==> src/rtl/pixel_pkg.sv <==
// -----------------------------------------------------------------------------
// pixel_pkg
// Shared definitions for the pixel packer:
//   - pack_state_e     : packer state (PACK while collecting pixels, FLUSH while
//                        draining a partial word)
//   - PACK_MODE_*      : encodings of the PACK_MODE parameter
//   - DEFAULT_*_WIDTH  : default pixel and FIFO word widths
//   - pixel_slot_bits  : buffer bits one accepted pixel occupies in a mode
// -----------------------------------------------------------------------------
package pixel_pkg;

    typedef enum logic {
        PACK  = 1'b0,
        FLUSH = 1'b1
    } pack_state_e;

    // One zero-extended pixel per FIFO word.
    localparam int PACK_MODE_WORD  = 0;
    // Dense LSB-first bitstream; pixels may straddle word boundaries.
    localparam int PACK_MODE_DENSE = 1;

    localparam int DEFAULT_PIXEL_WIDTH = 24;
    localparam int DEFAULT_WORD_WIDTH  = 32;

    // In word mode a pixel is widened to a full word before it enters the
    // buffer, so it consumes WORD_WIDTH bits of fill.
    function automatic int pixel_slot_bits(input int pack_mode,
                                           input int pixel_width,
                                           input int word_width);
        return (pack_mode == PACK_MODE_WORD) ? word_width : pixel_width;
    endfunction

endpackage

==> src/rtl/sat_counter.sv <==
// -----------------------------------------------------------------------------
// sat_counter
// Up-counter that sticks at its all-ones value instead of wrapping.
//   clk_i   : clock, rising edge
//   clr_i   : synchronous clear, wins over inc_i
//   inc_i   : add one on this edge unless already saturated
//   count_o : current count
// -----------------------------------------------------------------------------
module sat_counter #(
    parameter int WIDTH = 16
) (
    input  logic             clk_i,
    input  logic             clr_i,
    input  logic             inc_i,
    output logic [WIDTH-1:0] count_o
);

    logic [WIDTH-1:0] count_q;
    logic [WIDTH-1:0] count_d;

    always_comb begin
        count_d = count_q;
        if (clr_i) begin
            count_d = '0;
        end else if (inc_i && (count_q != '1)) begin
            count_d = count_q + WIDTH'(1);
        end
    end

    always_ff @(posedge clk_i) begin
        count_q <= count_d;
    end

    assign count_o = count_q;

endmodule

==> src/rtl/pixel_packer.sv <==
// -----------------------------------------------------------------------------
// pixel_packer
// Packs a stream of receiver pixels into FIFO words. In dense mode pixels are
// concatenated LSB-first into a continuous bitstream; in word mode every pixel
// gets its own zero-extended word. The source has no backpressure, so pixels
// that do not fit while the FIFO is full are dropped and counted.
//
// Ports
//   i_clock         : single clock, rising edge
//   i_reset         : synchronous active-high reset, highest priority
//   i_pixelData     : pixel from the receiver
//   i_pixelValid    : pixel qualifier, sampled every edge
//   i_flush         : pulse; emit any partial word, zero-padded
//   i_clearOverflow : clears the sticky overflow flag (not the drop count)
//   i_fifoFull      : FIFO full, asserted with at least one word of margin
//   o_fifoData      : packed word, holds its value between strobes
//   o_dataValid     : one-cycle write strobe for o_fifoData
//   o_overflow      : sticky, a pixel was dropped
//   o_dropCount     : saturating count of dropped pixels
//   o_busy          : buffer holds data or a flush is still pending
// -----------------------------------------------------------------------------
module pixel_packer
    import pixel_pkg::*;
#(
    parameter int PIXEL_WIDTH    = DEFAULT_PIXEL_WIDTH,
    parameter int WORD_WIDTH     = DEFAULT_WORD_WIDTH,
    parameter int PACK_MODE      = PACK_MODE_DENSE,
    parameter int DROP_CNT_WIDTH = 16
) (
    input  logic                      i_clock,
    input  logic                      i_reset,
    input  logic [PIXEL_WIDTH-1:0]    i_pixelData,
    input  logic                      i_pixelValid,
    input  logic                      i_flush,
    input  logic                      i_clearOverflow,
    input  logic                      i_fifoFull,
    output logic [WORD_WIDTH-1:0]     o_fifoData,
    output logic                      o_dataValid,
    output logic                      o_overflow,
    output logic [DROP_CNT_WIDTH-1:0] o_dropCount,
    output logic                      o_busy
);

    // The buffer holds one full word plus one pixel, so a pixel can always be
    // appended while a complete word waits for the FIFO.
    localparam int BUF_WIDTH  = WORD_WIDTH + PIXEL_WIDTH;
    localparam int FILL_WIDTH = $clog2(BUF_WIDTH + 1);
    localparam int FILL_EXT   = FILL_WIDTH + 1;
    localparam int SLOT_BITS  = pixel_slot_bits(PACK_MODE, PIXEL_WIDTH, WORD_WIDTH);

    localparam logic [FILL_WIDTH-1:0] WORD_FILL = FILL_WIDTH'(WORD_WIDTH);
    localparam logic [FILL_WIDTH-1:0] SLOT_FILL = FILL_WIDTH'(SLOT_BITS);
    localparam logic [FILL_EXT-1:0]   BUF_LIMIT = FILL_EXT'(BUF_WIDTH);

    // Mask keeping only the n valid low bits of an outgoing word; for n at or
    // above the word width the shift empties and the mask is all ones.
    function automatic logic [WORD_WIDTH-1:0] low_mask(input logic [FILL_WIDTH-1:0] n);
        return ~({WORD_WIDTH{1'b1}} << n);
    endfunction

    pack_state_e           state_q,    state_d;
    logic [BUF_WIDTH-1:0]  buf_q,      buf_d;
    logic [FILL_WIDTH-1:0] fill_q,     fill_d;
    logic [WORD_WIDTH-1:0] data_q,     data_d;
    logic                  valid_q,    valid_d;
    logic                  overflow_q, overflow_d;
    logic                  busy_q,     busy_d;

    logic                  word_ready;
    logic                  pop;
    logic                  accept;
    logic                  drop;
    logic [BUF_WIDTH-1:0]  buf_pop;
    logic [FILL_WIDTH-1:0] fill_pop;
    logic [FILL_EXT-1:0]   fill_need;

    always_comb begin
        // NOTE: every signal driven here gets a default first, so no path
        // through the block leaves one unassigned and no latch is inferred.
        state_d    = state_q;
        buf_d      = buf_q;
        fill_d     = fill_q;
        data_d     = data_q;
        valid_d    = 1'b0;
        overflow_d = overflow_q;
        busy_d     = 1'b0;
        buf_pop    = buf_q;
        fill_pop   = fill_q;
        accept     = 1'b0;
        drop       = 1'b0;
        fill_need  = '0;

        // Stage 1: pop a word if one is ready and the FIFO can take it.
        word_ready = (fill_q >= WORD_FILL) || ((state_q == FLUSH) && (fill_q != '0));
        pop        = word_ready && !i_fifoFull;

        if (pop) begin
            data_d   = buf_q[WORD_WIDTH-1:0] & low_mask(fill_q);
            valid_d  = 1'b1;
            buf_pop  = buf_q >> WORD_WIDTH;
            fill_pop = (fill_q >= WORD_FILL) ? (fill_q - WORD_FILL) : '0;
        end

        // Stage 2: append the incoming pixel at the post-pop fill level.
        // Pixels are only taken while packing; in FLUSH they are dropped so
        // the drained word cannot grow behind the flush.
        fill_need = {1'b0, fill_pop} + {1'b0, SLOT_FILL};
        accept    = i_pixelValid && (state_q == PACK) && (fill_need <= BUF_LIMIT);
        drop      = i_pixelValid && !accept;

        buf_d  = buf_pop;
        fill_d = fill_pop;
        if (accept) begin
            buf_d  = buf_pop | (BUF_WIDTH'(i_pixelData) << fill_pop);
            fill_d = fill_pop + SLOT_FILL;
        end

        // A drop on the same edge as a clear leaves the flag set.
        if (drop) begin
            overflow_d = 1'b1;
        end else if (i_clearOverflow) begin
            overflow_d = 1'b0;
        end

        // A pixel arriving with the flush pulse was appended above, so it is
        // part of the flushed data. Nothing is appended in FLUSH, so the
        // post-pop fill level alone says whether draining is done.
        unique case (state_q)
            PACK:    if (i_flush)         state_d = FLUSH;
            FLUSH:   if (fill_pop == '0)  state_d = PACK;
            default:                      state_d = PACK;
        endcase

        busy_d = (fill_d != '0) || (state_d == FLUSH);
    end

    always_ff @(posedge i_clock) begin
        // NOTE: non-blocking assignments, so every register here samples the
        // values from before this edge regardless of statement order.
        if (i_reset) begin
            // NOTE: the buffer is a plain register and is cleared here on
            // purpose: packing ORs pixels in and relies on every bit above
            // the fill level being zero.
            state_q    <= PACK;
            buf_q      <= '0;
            fill_q     <= '0;
            data_q     <= '0;
            valid_q    <= 1'b0;
            overflow_q <= 1'b0;
            busy_q     <= 1'b0;
        end else begin
            state_q    <= state_d;
            buf_q      <= buf_d;
            fill_q     <= fill_d;
            data_q     <= data_d;
            valid_q    <= valid_d;
            overflow_q <= overflow_d;
            busy_q     <= busy_d;
        end
    end

    // Reset doubles as the counter clear so drops and reset share one edge.
    sat_counter #(
        .WIDTH (DROP_CNT_WIDTH)
    ) u_drop_cnt (
        .clk_i   (i_clock),
        .clr_i   (i_reset),
        .inc_i   (drop),
        .count_o (o_dropCount)
    );

    assign o_fifoData  = data_q;
    assign o_dataValid = valid_q;
    assign o_overflow  = overflow_q;
    assign o_busy      = busy_q;

endmodule

==> config.mk <==
export PLATFORM = ihp-sg13g2
export DESIGN_NAME = pixel_packer
export DESIGN_NICKNAME = d
export VERILOG_FILES = /design/src/rtl/pixel_pkg.sv /design/src/rtl/sat_counter.sv /design/src/rtl/pixel_packer.sv
export SDC_FILE = /design/constraint.sdc
export NUM_CORES = 1
export LEC_CHECK = 0
export BUFFER_PORTS_ARGS = -buffer_cell sg13g2_buf_2
export CAP_MARGIN = 10
export CELL_PAD_IN_SITES_DETAIL_PLACEMENT = 2
export CELL_PAD_IN_SITES_GLOBAL_PLACEMENT = 2
export CORE_MARGIN = 20
export CORE_UTILIZATION = 42
export CTS_CLUSTER_SIZE = 4
export DETAILED_ROUTE_END_ITERATION = 8
export PLACE_DENSITY_LB_ADDON = 0.1
export SYNTH_ARGS = -nofsm -noshare
export SYNTH_HDL_FRONTEND = slang
export SYNTH_SLANG_ARGS = --single-unit
==> constraint.sdc <==
create_clock -name i_clock -period 2.4 [get_ports i_clock]
set_input_delay 0.36 -clock i_clock [delete_from_list [all_inputs] [get_ports i_clock]]
set_output_delay 0.36 -clock i_clock [all_outputs]
set_load 0.05 [all_outputs]
==> ihp-sg13g2_excerpts/config.mk <==
# Excerpt of ihp-sg13g2/config.mk
# A value set with ?= is a default, which the design's own settings replace.
export DONT_USE_CELLS += \
sg13g2_lgcp_1 \
sg13g2_sighold \
sg13g2_slgcp_1 \
sg13g2_dfrbp_2
export IO_PLACER_V ?= Metal2
export IO_PLACER_H ?= Metal3
export MIN_ROUTING_LAYER    ?= Metal2
export MAX_ROUTING_LAYER    ?= Metal5
==> ihp-sg13g2_excerpts/tech.lef <==
# Excerpt of ihp-sg13g2/lef/sg13g2_tech.lef
LAYER Metal1
  TYPE ROUTING ;
  DIRECTION HORIZONTAL ;
  PITCH 0.42 ;
  WIDTH 0.16 ;
END Metal1
LAYER Metal2
  TYPE ROUTING ;
  DIRECTION VERTICAL ;
  PITCH 0.48 ;
  WIDTH 0.20 ;
END Metal2
LAYER Metal3
  TYPE ROUTING ;
  DIRECTION HORIZONTAL ;
  PITCH 0.42 ;
  WIDTH 0.20 ;
END Metal3
LAYER Metal4
  TYPE ROUTING ;
  DIRECTION VERTICAL ;
  PITCH 0.48 ;
  WIDTH 0.20 ;
END Metal4
LAYER Metal5
  TYPE ROUTING ;
  DIRECTION HORIZONTAL ;
  PITCH 0.42 ;
  WIDTH 0.20 ;
END Metal5
# Excerpt of ihp-sg13g2/lef/sg13g2_stdcell.lef
SITE CoreSite
  CLASS CORE ;
  SIZE 0.48 BY 3.78 ;
END CoreSite
==> ihp-sg13g2_excerpts/setRC.tcl <==
# Excerpt of ihp-sg13g2/setRC.tcl
# Resistance in kohm and capacitance in pF, per um of wire. Final timing uses extracted values instead.
set_layer_rc -layer Metal2 -resistance 2.53519E-03 -capacitance 1.69121E-04
set_layer_rc -layer Metal3 -resistance 1.54329E-03 -capacitance 1.82832E-04
set_layer_rc -layer Metal4 -resistance 6.31424E-04 -capacitance 1.66454E-04
set_layer_rc -layer Metal5 -resistance 6.84051E-04 -capacitance 8.57431E-05
set_wire_rc -signal -resistance 2.07259E-03 -capacitance 1.73072E-04
set_wire_rc -clock -resistance 2.48603E-03 -capacitance 1.44812E-04
==> ihp-sg13g2_excerpts/cells.lib <==
/* Parts of the Liberty data used for synthesis and timing (excerpt, values as in the source).
   Cells: for some kinds of gate, the type with the most total area after synthesis of run 1. It
   also covers part of the worst setup path after synthesis of run 1. Delay tables are given for
   some arcs of that path, cut to the rows and columns near its slews and loads. Where several
   tables fit an arc's edges, the slowest sets its delay; tables that set no delay on this path are
   left out. The other tables are samples, cut to their first index points. Other cells, attributes
   and tables are omitted. */
/* ihp-sg13g2/lib/sg13g2_stdcell_typ_1p20V_25C.lib */
library (sg13g2_stdcell_typ_1p20V_25C) {
  delay_model : table_lookup;
  capacitive_load_unit (1,pf);
  leakage_power_unit : "1pW";
  time_unit : "1ns";
  voltage_unit : "1V";
  nom_temperature : 25;
  nom_voltage : 1.2;
  operating_conditions (sg13g2_stdcell_typ_1p20V_25C) {
    process : 1;
    temperature : 25;
    voltage : 1.2;
  }
  lu_table_template (TIMING_DELAY_7x7ds1) {
    variable_1 : input_net_transition;
    variable_2 : total_output_net_capacitance;
  }
  power_lut_template (passive_POWER_7x1ds1) {
    variable_1 : input_transition_time;
  }
  cell (sg13g2_a21oi_1) {
    area : 9.072;
    cell_leakage_power : 114.477;
    pin (Y) {
      direction : "output";
      function : "!((A1*A2)+B1)";
      timing () {
        related_pin : "A1";
        timing_sense : negative_unate;
        timing_type : combinational;
        cell_rise (TIMING_DELAY_7x7ds1) {
          index_1 ("0.0186, 0.0966, 0.174");
          index_2 ("0.001, 0.0234, 0.039");
          values ( \
            "0.0469102, 0.178703, 0.268736", \
            "0.0726478, 0.211162, 0.301619", \
            "0.0867366, 0.238452, 0.33006" \
          );
        }
      }
    }
    pin (A1) {
      direction : "input";
      capacitance : 0.00301392;
    }
    pin (A2) {
      direction : "input";
      capacitance : 0.00304949;
    }
    pin (B1) {
      direction : "input";
      capacitance : 0.00287829;
    }
  }
  cell (sg13g2_buf_2) {
    area : 9.072;
    pin (X) {
      direction : "output";
      function : "A";
      timing () {
        related_pin : "A";
        timing_sense : positive_unate;
        timing_type : combinational;
        cell_rise (TIMING_DELAY_7x7ds1) {
          index_1 ("0.0186, 0.0966");
          index_2 ("0.001, 0.0468");
          values ( \
            "0.0560683, 0.126202", \
            "0.0935084, 0.164723" \
          );
        }
      }
    }
    pin (A) {
      direction : "input";
      capacitance : 0.00261926;
    }
  }
  cell (sg13g2_buf_4) {
    area : 14.5152;
    pin (X) {
      direction : "output";
      function : "A";
      timing () {
        related_pin : "A";
        timing_sense : positive_unate;
        timing_type : combinational;
        cell_rise (TIMING_DELAY_7x7ds1) {
          index_1 ("0.0186, 0.0966, 0.174");
          index_2 ("0.001, 0.0936");
          values ( \
            "0.0708627, 0.146472", \
            "0.112562, 0.189354", \
            "0.142069, 0.221334" \
          );
        }
        cell_fall (TIMING_DELAY_7x7ds1) {
          index_1 ("0.0186, 0.0966, 0.174");
          index_2 ("0.001, 0.0936");
          values ( \
            "0.0624446, 0.126646", \
            "0.0998451, 0.165055", \
            "0.124525, 0.191821" \
          );
        }
      }
    }
    pin (A) {
      direction : "input";
      capacitance : 0.00370215;
    }
  }
  cell (sg13g2_dfrbpq_1) {
    area : 48.9888;
    cell_leakage_power : 510.516;
    pin (Q) {
      direction : "output";
      function : "IQ";
    }
    pin (CLK) {
      direction : "input";
      capacitance : 0.00276968;
      internal_power () {
        rise_power (passive_POWER_7x1ds1) {
          index_1 ("0.0186, 0.0966, 0.174");
          values ( \
            "0.0110468, 0.0106605, 0.0106869" \
          );
        }
      }
    }
    pin (D) {
      direction : "input";
      capacitance : 0.00141962;
    }
    pin (RESET_B) {
      direction : "input";
      capacitance : 0.00508666;
    }
    ff (IQ,IQN) {
      clear : "RESET_B'";
      clocked_on : "CLK";
      next_state : "D";
    }
  }
  cell (sg13g2_inv_1) {
    area : 5.4432;
    pin (Y) {
      direction : "output";
      function : "!(A)";
      timing () {
        related_pin : "A";
        timing_sense : negative_unate;
        timing_type : combinational;
        cell_fall (TIMING_DELAY_7x7ds1) {
          index_1 ("0.0186, 0.0966, 0.174");
          index_2 ("0.001, 0.0234, 0.039");
          values ( \
            "0.0198838, 0.0721482, 0.106608", \
            "0.0396842, 0.11785, 0.155482", \
            "0.0504068, 0.151895, 0.196172" \
          );
        }
      }
    }
    pin (A) {
      direction : "input";
      capacitance : 0.00286745;
    }
  }
  cell (sg13g2_mux4_1) {
    area : 38.1024;
    pin (X) {
      direction : "output";
      function : "(A0*(!S0*!S1))+(A1*(S0*!S1))+(A2*(!S0*S1))+(A3*(S0*S1))";
      timing () {
        related_pin : "A3";
        timing_sense : positive_unate;
        timing_type : combinational;
        cell_fall (TIMING_DELAY_7x7ds1) {
          index_1 ("0.0186, 0.0966, 0.174");
          index_2 ("0.001, 0.0234");
          values ( \
            "0.171646, 0.252591", \
            "0.202228, 0.283032", \
            "0.227146, 0.308496" \
          );
        }
      }
      timing () {
        related_pin : "S0";
        timing_sense : negative_unate;
        timing_type : combinational;
        when : "(A2 * !A3 * S1)";
        cell_fall (TIMING_DELAY_7x7ds1) {
          index_1 ("0.0186, 0.0966, 0.174");
          index_2 ("0.001, 0.0234, 0.039");
          values ( \
            "0.194835, 0.275779, 0.316005", \
            "0.234428, 0.315231, 0.355565", \
            "0.259685, 0.3404, 0.380296" \
          );
        }
      }
    }
    pin (A0) {
      direction : "input";
      capacitance : 0.0027824;
    }
    pin (A1) {
      direction : "input";
      capacitance : 0.00275974;
    }
    pin (A2) {
      direction : "input";
      capacitance : 0.00278105;
    }
    pin (A3) {
      direction : "input";
      capacitance : 0.00284281;
    }
    pin (S0) {
      direction : "input";
      capacitance : 0.00824878;
    }
    pin (S1) {
      direction : "input";
      capacitance : 0.00501805;
    }
  }
  cell (sg13g2_nand2_1) {
    area : 7.2576;
    cell_leakage_power : 81.2456;
    pin (Y) {
      direction : "output";
      function : "!(A*B)";
    }
    pin (A) {
      direction : "input";
      capacitance : 0.00288593;
    }
    pin (B) {
      direction : "input";
      capacitance : 0.00297812;
    }
  }
  cell (sg13g2_nor2_1) {
    area : 7.2576;
    cell_leakage_power : 82.9235;
    pin (Y) {
      direction : "output";
      function : "!(A+B)";
    }
    pin (A) {
      direction : "input";
      capacitance : 0.00304068;
    }
    pin (B) {
      direction : "input";
      capacitance : 0.00291906;
    }
  }
  cell (sg13g2_o21ai_1) {
    area : 9.072;
    cell_leakage_power : 126.64;
    pin (Y) {
      direction : "output";
      function : "!((A1+A2)*B1)";
    }
    pin (A1) {
      direction : "input";
      capacitance : 0.00337155;
    }
    pin (A2) {
      direction : "input";
      capacitance : 0.0033406;
    }
    pin (B1) {
      direction : "input";
      capacitance : 0.00320963;
    }
  }
}
# --- Word-level counts from Yosys, hierarchy flattened ---
# Cells that the tools add are included.
totals:
  regBits: 114
  in_bits: 30
  output_inout_bits: 51
  elab_cells: 46
op_classes:
  add_sub_neg: 4
  magnitude_cmp: 2
  n_eq_ne: 1
  shifts: 2
  mux: 11
  bitwise: 4
  n_reduce_logical: 14
op_table:
  columns: ["cell", "count"]
  rows:
  - ["56-bit 2-to-1 mux", 2]
  - ["56-bit OR", 1]
  - ["24-bit by 6-bit << shifter with 56-bit output", 1]
  - ["32-bit AND", 1]
  - ["32-bit NOT", 1]
  - ["32-bit by 6-bit << shifter with 32-bit output (first input constant)", 1]
  - ["6-bit 2-to-1 mux", 3]
  - ["16-bit by 1-bit adder with 16-bit output (second input constant)", 1]
  - ["16-bit != test (second input constant)", 1]
  - ["6-bit nonzero test", 2]
  - ["6-bit by 5-bit adder with 7-bit output (second input constant)", 1]
  - ["7-bit by 6-bit less-or-equal comparator with 1-bit output (second input constant)", 1]
  - ["6-bit by 5-bit adder with 6-bit output (second input constant)", 1]
  - ["6-bit >= comparator (second input constant)", 1]
  - ["1-bit logical AND", 6]
  - ["6-bit logical NOT", 1]
  - ["6-bit subtractor (second input constant)", 1]
  - ["1-bit 2-to-1 mux", 5]
  - ["1-bit logical NOT", 2]
  - ["1-bit logical OR", 2]
  - ["1-bit one-hot mux with 2 select lines", 1]
  - ["2-bit nonzero test", 1]
  - ["1-bit NOT", 1]

# --- Logic depth before layout (Yosys ltp) ---
# Gate-level depths: netlist of run 1.
depth:
  word_depth: 11
  depth_mapped: 12
  mapped_depth_nobuf: 7

# --- Hierarchy ---
# From an unflattened synthesis of run 1, not the netlist that was laid out.
hier_totals:
  hier_cells: 992
  area_unflattened_um2: 14318.6
by_module_without_submodules:
  columns: ["module", "instances", "cells_per_inst", "area_each_um2", "seq_area_each_um2"]
  rows:
  - ["pixel_packer", 1, 896, 12747.4, 4800.9]
  - ["sat_counter", 1, 96, 1571.3, 783.8]

# --- Worst setup path after synthesis of run 1 ---
# OpenSTA, ideal clock, no wires.
synth_path:
  path_kind: "in2reg"
  startpoint: "in i_fifoFull"
  endpoint: "reg buf_q[22]"
  setup_ns: 0.121
  arrival_ns: 1.423
  t_required_ns: 2.279
  slack_ns: 0.857
  path_stages: 9
  path_buffers: 3
  path_cell_list: "buf_4 -> inv_1 -> buf_4 -> a21oi_1 -> buf_2 -> mux4_1 -> mux4_1 -> a221oi_1 -> inv_1"
synth_via:
  elab_chain_len: 7
  word_cells_on_any_way: 10
  cone_classes: "1 x add/sub; 1 x order compare; 1 x shift; 3 x mux; 1 x bitwise; 3 x reduce/logical"
synth_rtl:
  columns: ["item", "line", "text"]
  rows:
  - ["start: declaration", "pixel_packer.sv:36", "input logic i_fifoFull,"]
  - ["1-bit logical NOT *", "pixel_packer.sv:95", "pop = word_ready && !i_fifoFull;"]
  - ["1-bit logical AND *", "pixel_packer.sv:95", null]
  - ["6-bit 2-to-1 mux", "pixel_packer.sv:97", "if (pop) begin"]
  - ["6-bit by 5-bit adder with 7-bit output", "pixel_packer.sv:107", "fill_need = {1'b0, fill_pop} + {1'b0, SLOT_FILL};"]
  - ["7-bit by 6-bit less-or-equal comparator with 1-bit output", "pixel_packer.sv:108", "accept = i_pixelValid && (state_q == PACK) && (fill_need <= BUF_LIMIT);"]
  - ["1-bit logical AND", "pixel_packer.sv:108", null]
  - ["56-bit 2-to-1 mux *", "pixel_packer.sv:113", "if (accept) begin"]
  - ["end signal: assignment", "pixel_packer.sv:153", "buf_q <= buf_d;"]
  - ["end: declaration", "pixel_packer.sv:62", "logic [BUF_WIDTH-1:0] buf_q, buf_d;"]
# Mark *: on every way between the ends. The rest lies on a longest branch, timed or not.
# A chain may end at the register's enable or synchronous reset.

# --- Worst setup path after layout of run 1 ---
layout_path:
  startpoint: "reg fill_q[0]"
  endpoint: "reg buf_q[17]"
layout_via:
  elab_chain_len: 9
  word_cells_on_any_way: 15
  cone_classes: "2 x add/sub; 2 x order compare; 1 x shift; 4 x mux; 1 x bitwise; 5 x reduce/logical"
layout_rtl:
  columns: ["item", "line", "text"]
  rows:
  - ["start: declaration", "pixel_packer.sv:63", "logic [FILL_WIDTH-1:0] fill_q, fill_d;"]
  - ["start signal: assignment", "pixel_packer.sv:154", "fill_q <= fill_d;"]
  - ["branches (longest 8 deep; another with 6-bit by 5-bit adder with 7-bit output)", null, null]
  - ["56-bit 2-to-1 mux *", "pixel_packer.sv:113", null]
# Mark *: on every way between the ends.

# --- Use of the excerpt's cells after synthesis of run 1 ---
synth_cells_by_type:
  columns: ["cell", "count", "area_um2"]
  rows:
  - ["dfrbpq_1", 114, 5584.7]
  - ["o21ai_1", 102, 925.3]
  - ["nand2_1", 115, 834.6]
  - ["a21oi_1", 74, 671.3]
  - ["nor2_1", 91, 660.4]
  - ["mux4_1", 8, 304.8]
  - ["buf_2", 29, 263.1]
  - ["buf_4", 16, 232.2]
  - ["inv_1", 32, 174.2]
  - ["types not in the excerpt (28)", 392, 4600.8]
  - ["total", 973, 14251.6]

# --- Worst setup path after synthesis of run 1, arc by arc ---
# OpenSTA, ideal clock, no wires.
synth_launch:
  path_kind: "in2reg"
  port_arrival_ns: 0.3600
synth_path_arcs:
  columns: ["cell", "pins", "edge_in_out", "input_slew_ns", "load_pF", "arc_delay_ns", "out_arrival_ns"]
  rows:
  - ["buf_4", "A -> X", "rise -> rise", 0.0000, 0.0200, 0.0764, 0.4364]
  - ["inv_1", "A -> Y", "rise -> fall", 0.0365, 0.0061, 0.0377, 0.4741]
  - ["buf_4", "A -> X", "fall -> fall", 0.0285, 0.0330, 0.0894, 0.5635]
  - ["a21oi_1", "A1 -> Y", "fall -> rise", 0.0399, 0.0057, 0.0817, 0.6452]
  - ["buf_2", "A -> X", "rise -> rise", 0.0827, 0.0361, 0.1413, 0.7865]
  - ["mux4_1", "S0 -> X", "rise -> fall", 0.0842, 0.0057, 0.2451, 1.0316]
  - ["mux4_1", "A3 -> X", "fall -> fall", 0.0469, 0.0087, 0.2105, 1.2421]
  - ["a221oi_1", "A1 -> Y", "fall -> rise", 0.0560, 0.0029, 0.1376, 1.3797]
  - ["inv_1", "A -> Y", "rise -> fall", 0.1095, 0.0014, 0.0430, 1.4228]
synth_path_end:
  arrival_ns: 1.4228
  t_required_ns: 2.2793
  slack_ns: 0.8565

==> metrics.txt, run 1 <==
Bufs and invs on worst path=2; Vias/cell=6.622; Fin Hold WS=0.1734 ns; Top Ports=81; worst r2r src=fill_q[0]$_SDFF_PP0_; Comb power frac=9.7%; RSZ-0062 raised after global routing=no; WL Metal2=24,030 um; Max clock buf depth=3; crit-path cells=nor4_1, nand2_2, a21oi_1, buf_2, buf_1, mux2_1, a221oi_1, a21oi_1; Synth cell types=37; WS Path Type=reg -> reg; Yosys Warn Count=1; TNS Setup=0 ns; Pwr per Cell Area=352.8 nW/um2; sequential element share of the synthesized area=39.19%; Most used DFF post-synth=dfrbpq_1; first-pass GRT wire length=69,340 um; r2r worst-path depth=8; DP HPWL=36,980 um; Switch Pwr=1.254 mW; CP required=2.63 ns; max cap viols=0; Resized Gates After CTS=0; GRT overflow=0; die width=224.2 um; initial core utilization=42.73%; initial antenna violation count=0; power share of the clock group=45.7%; final hold violation count=0; Metal4 WL=2145 um; setup violators final=0; Die H=224.2 um; Internal=4.855 mW; worst r2r dst=buf_q[17]$_SDFF_PP0_; slowest CP cell=nor4_1; post-synth top area share=39.19%; clock slew at reported path FFs=0.02 ns; NumNets Final=1,279; Max Fclk=457.8 MHz; initial drt markers=522; synth cell count leaders=nand2_1, dfrbpq_1, o21ai_1; root buffer cell=buf_8; Mapped Cells=973; number of hold buffers added after CTS=0; Flop pwr share=44.5%; H-tree levels=5; Post-DRT Antenna Nets=0; largest stage delay on the critical path=0.37 ns; Hold EP=fill_q[3]$_SDFF_PP0_; Synth area leaders=dfrbpq_1, o21ai_1, nand2_1; min-delay worst type=in -> reg; Critical Path Start Type=flip-flop; core footprint=33,360 um2; Final Cycle Share=91.02%; R2R Setup Slk=0.22 ns; skew final=0.01480 ns; drt total wl=46,630 um; arrival time at the worst endpoint=2.41 ns; worst-margin pin slew=0.5226 ns; Num CTS Buffers=49; Layout area overhead=21.51%; Worst VDD drop=7474 uV; TritonCTS clock tree=done; row count=48; Global Route Usage Sum=12.27%; failing checks=max-fanout violations; post-detailed-route wirelength per cell=36.98 um; port buffer count=80; crit end category=flip-flop; worst rel slew slack=79.16%; gpl congestion=0.5738; Yosys reg bits=114; status=complete, but fails checks; Mean Syn Cell Area=14.65 um2; CP delay by family, top=simple AND/OR/NAND/NOR gates; fin. max-slew vios=0; area of the die=50,270 um2; most frequent cell after synthesis=nand2_1; Metal3 WL post-DR=20,450 um; drt pass-1 iters=4; hold path cells=2; share of cells above drive strength 1=12.05%; Post-CTS Setup Inserts=0; Switching Fraction=20.53%; clock tree sinks=114; # diodes=0; worst-path fanout max=8; crit-path most repeated cell=a21oi_1; largest net degree at the start of global routing=17; DRC viols=0; cell taking the most area after synthesis=dfrbpq_1; Clk Latency, worst-skew pair=0.38 ns; P_leak=1057 nW; max-fanout violation count=1; synthesized area=14,250 um2; fin crit period=2.185 ns; vias in the first global route=8,764; tap cells=0; vias=8,350; worst hold path startpoint=i_reset
-- sequential cells by signal, summed over array words and instances (netlist names) --
signal	cells
buf_q	56
o_dataValid	1
o_busy	1
o_fifoData	32
o_overflow	1
fill_q	6
state_q	1
u_drop_cnt.count_o	16
-- worst max-delay path by stage --
stage                         start                   end  slack, ns  depth (start not counted)
2_1_floorplan            i_fifoFull  buf_q[22]$_SDFF_PP0_       0.86                          9
3_3_place_gp             i_fifoFull  buf_q[38]$_SDFF_PP0_       0.12                          9
3_5_place_dp             i_fifoFull  buf_q[38]$_SDFF_PP0_       0.08                          9
4_1_cts        fill_q[0]$_SDFF_PP0_  buf_q[17]$_SDFF_PP0_       0.33                          8
5_1_grt        fill_q[0]$_SDFF_PP0_  buf_q[38]$_SDFF_PP0_       0.09                          9
6_report       fill_q[0]$_SDFF_PP0_  buf_q[17]$_SDFF_PP0_       0.22                          8
-- cells in the final DEF (no fill, tap or decap), drive strengths merged, types with 9 or more instances in the layout --
cell | Yosys | final
o21ai | 102 | 102
and2 | 32 | 32
nor2b | 12 | 12
tiehi | 1 | 114
a221oi | 41 | 41
nor3 | 19 | 19
nor2 | 91 | 91
a22oi | 61 | 61
a21oi | 75 | 75
a21o | 24 | 24
nor4 | 9 | 9
nand2 | 117 | 117
inv | 32 | 46
mux2 | 33 | 33
dfrbpq | 114 | 114
nand2b | 24 | 24
buf | 92 | 253
nand3 | 33 | 33
-- kinds of logic (layout without fill, tap and decap cells) --
logic type,count (synthesis),in the layout,synth area share [%]
flops,114,114,39.19
mux,41,41,6.340
other cells,1,114,0.05092
simple gates,378,378,22.74
compound gates,303,303,22.26
xor+xnor,12,12,1.222
buf+inv,124,299,8.199
-- power groups by stage --
| stage | registers [mW] | clock network, mW | logic (mW) |
|---|---|---|---|
| after floorplan | 2.73 | 0 | 0.386 |
| after global placement | 2.74 | 0 | 0.559 |
| after detailed placement | 2.74 | 0 | 0.570 |
| after CTS | 2.72 | 2.81 | 0.577 |
| after global routing | 2.73 | 2.93 | 0.643 |
| final | 2.72 | 2.80 | 0.593 |
-- per-layer routing --
| layer | share of wire, % | track usage, % |
|---|---|---|
| Metal2 | 52 | 30.90 |
| Metal3 | 44 | 19.14 |
| Metal4 | 4.6 | 0.3397 |
| Metal5 | 0.026 | 0 |
-- layout make-up --
cell class                      instances  area (um2)
Tie cell                              114       827.4
Multi-Input combinational cell        734        7493
Timing Repair Buffer                  204        1660
Clock buffer                           49        1504
Clock inverter                         14       76.20
Inverter                               32       174.2
Sequential cell                       114        5585
Fill cell                            2220       16040
-- stage by stage --
stage	area, um2	setup slack [ns]	power, mW	cells	utilization [%]
2_1_floorplan	15070	0.8565	3.117	1086	-
3_3_place_gp	15740	0.1192	3.298	1198	47.19
3_5_place_dp	15740	0.07742	3.310	1198	47.19
4_1_cts	17320	0.3300	6.112	1261	51.93
5_1_grt	17320	0.09105	6.295	1261	51.93
6_report	17320	0.2155	6.110	1261	51.93
Note: power is estimated with default switching activity, not from simulation.
==> run 2, diff against run 1 <==
- CORE_UTILIZATION: 42 -> 30
- SYNTH_HIERARCHICAL: unset -> 1
==> metrics.txt, run 2 <==
Global Route Usage Sum=9.957% (-2.3 points); RSZ-0062 raised after global routing=no; crit-path cells=inv_1, a21oi_1, buf_1, buf_1, a221oi_1, o21ai_1, mux2_1, a21o_1, o21ai_1; post-synth top area share=39.00% (-0.18 points); first-pass GRT wire length=72,660 um (+4.8%); failing checks=max-fanout violations; setup violators final=0 (unchanged); Top Ports=81 (unchanged); tap cells=0 (unchanged); Die H=258.5 um (+15%); area of the die=66,810 um2 (+33%); worst-margin pin slew=0.4964 ns (-0.02615 ns); CP required=2.64 ns (about the same); largest net degree at the start of global routing=17 (unchanged); Max clock buf depth=3 (unchanged); Final Util=37.21% (-15 points); TNS Setup=0 ns (unchanged); sequential element share of the synthesized area=39.00% (-0.18 points); row count=57 (+19%); most frequent cells in the layout=buf_1, dfrbpq_1, tiehi; Synth area leaders=dfrbpq_1, o21ai_1, nand2_1; Num CTS Buffers=49 (unchanged); vias in the first global route=8,966 (+2.3%); gpl congestion=0.5407 (-5.8%); min-delay worst type=in -> reg; Worst VDD drop=6693 uV (-10%); Yosys Warn Count=4 (+3); hold path cells=3 (+1); GRT overflow=0 (unchanged); Yosys reg bits=114 (unchanged); arrival time at the worst endpoint=2.38 ns (-0.03 ns); Clk Latency, worst-skew pair=0.38 ns (about the same); slowest CP cell=dfrbpq_1; initial antenna violation count=0 (unchanged); worst r2r src=fill_q[1]$_SDFF_PP0_; skew final=0.01608 ns (+0.001284 ns); worst rel slew slack=80.20% (+1.0 points); Mapped Cells=992 (+2.0%); NumNets Final=1,305 (+2.0%); Vias/cell=6.476 (-2.2%); max-fanout violation count=1 (unchanged); Final Power=6.193 mW (+1.4%); Finished Cell Area=17,470 um2 (+0.86%); port buffer count=80 (unchanged); WS Path Type=reg -> reg; largest stage delay on the critical path=0.31 ns (-0.06 ns); share of cells above drive strength 1=11.50% (-0.55 points); fin. max-slew vios=0 (unchanged); most frequent cell after synthesis=dfrbpq_1; CP delay by family, top=compound AO/OA/AOI/OAI gates; post-detailed-route wirelength per cell=38.91 um (+5.2%); P_leak=1885 nW (+78%); status=complete, but fails checks; cell taking the most area after synthesis=dfrbpq_1; Biggest register=buf_q; DP HPWL=40,230 um (+8.8%); # diodes=0 (unchanged); Resized Gates After CTS=0 (unchanged); DRC viols=0 (unchanged); drt total wl=50,080 um (+7.4%); worst r2r dst=buf_q[13]$_SDFF_PP0_; initial drt markers=455 (-13%); Synth cell types=37 (unchanged); max reg flops=56 (unchanged); root buffer cell=buf_8; Pwr per Cell Area=354.5 nW/um2 (+0.49%); synth cell count leaders=dfrbpq_1, o21ai_1, nand2_1; drt pass-1 iters=5 (+1); final hold violation count=0 (unchanged); worst-path fanout max=8 (unchanged); Max Fclk=467.5 MHz (+2.1%); clock slew at reported path FFs=0.02 ns (about the same); Most used DFF post-synth=dfrbpq_1; clock tree sinks=114 (unchanged); Bufs and invs on worst path=3 (+1); Post-CTS Setup Inserts=0 (unchanged); Layout area overhead=21.98%; r2r worst-path depth=9 (+1); initial core utilization=30.50% (-12 points); core footprint=46,950 um2 (+41%); vias=8,334 (-0.19%); max cap viols=0 (unchanged); TritonCTS clock tree=done; die width=258.5 um (+15%); commonest non-fill, non-tap cell in the layout=buf_1; Final Cycle Share=89.12% (-1.9 points); Critical Path Start Type=flip-flop; placed inst area=15,890 um2 (+0.95%); Mean Syn Cell Area=14.44 um2 (-1.5%); fin crit period=2.139 ns (-0.04555 ns); synthesized area=14,320 um2 (+0.47%); Hold EP=o_overflow$_SDFFE_PP0P_; H-tree levels=5 (unchanged); Post-DRT Antenna Nets=0 (unchanged); R2R Setup Slk=0.26 ns (+0.05 ns); number of hold buffers added after CTS=0 (unchanged); worst hold path startpoint=i_clearOverflow; crit end category=flip-flop
-- run 2: worst reg2reg max path, stage by stage (launching register included) --
cell and delay (ns):
dfrbpq_1 0.31, inv_1 0.22, a21oi_1 0.08, buf_1 0.18
buf_1 0.15, a221oi_1 0.31, o21ai_1 0.26, mux2_1 0.23
a21o_1 0.18, o21ai_1 0.09
-- run 2: layer usage --
layer | share of wire [%] | wire [um] | track usage [%] | vias to the layer above
Metal5 | 0 | 0 | 0 | -
Metal4 | 2.3 | 1172 | 0 | 0
Metal3 | 46 | 23180 | 16.45 | 156
Metal2 | 51 | 25720 | 24.14 | 4069
Metal1 | - | - | - | 4109
-- run 2: cell type report --
cell class	count	area, um2
Sequential cell	114	5585
Clock buffer	49	1504
Inverter	41	223.2
Fill cell	3325	29480
Multi-Input combinational cell	749	7604
Tie cell	114	827.4
Timing Repair Buffer	206	1649
Clock inverter	14	76.20
-- run 2: how the worst max path moves through the flow --
stage | startpoint | slack (ns) | cells after the start | end
after global placement | i_fifoFull | 0.19 | 10 | buf_q[13]$_SDFF_PP0_
after floorplan | i_fifoFull | 0.85 | 9 | u_drop_cnt/count_o[6]$_SDFFE_PP0P_
final | fill_q[1]$_SDFF_PP0_ | 0.26 | 9 | buf_q[13]$_SDFF_PP0_
after detailed placement | i_fifoFull | 0.20 | 10 | buf_q[13]$_SDFF_PP0_
after global routing | fill_q[1]$_SDFF_PP0_ | 0.1 | 9 | buf_q[45]$_SDFF_PP0_
after CTS | fill_q[0]$_SDFF_PP0_ | 0.29 | 10 | o_fifoData[1]$_SDFFE_PP0P_
-- run 2: power breakdown --
group / switching [mW] / total (mW) / internal (mW)
Sequential: 0.0379 / 2.72 / 2.68
Combinational: 0.448 / 0.642 / 0.194
Clock: 0.839 / 2.83 / 1.99
Total: 1.33 / 6.19 / 4.87
-- run 2: cell families after synthesis --
logic type | after synthesis | synth area share [%]
xor gates and xnor gates | 1 | 0.1014
DFF | 114 | 39.00
buffers and inverters | 127 | 7.806
muxes | 46 | 6.665
AOI/OAI and AO/OA | 317 | 23.10
and+or+nand+nor | 385 | 23.23
other | 2 | 0.1014
-- run 2: stage by stage --
stage | setup WS [ns] | std cells | hold WS [ns]
after floorplan | 0.8488 | 1104 | 0.2703
after global placement | 0.1935 | 1224 | 0.2716
after detailed placement | 0.1952 | 1224 | 0.2749
after CTS | 0.2925 | 1287 | 0.1759
after global routing | 0.09619 | 1287 | 0.1359
final | 0.2610 | 1287 | 0.1982
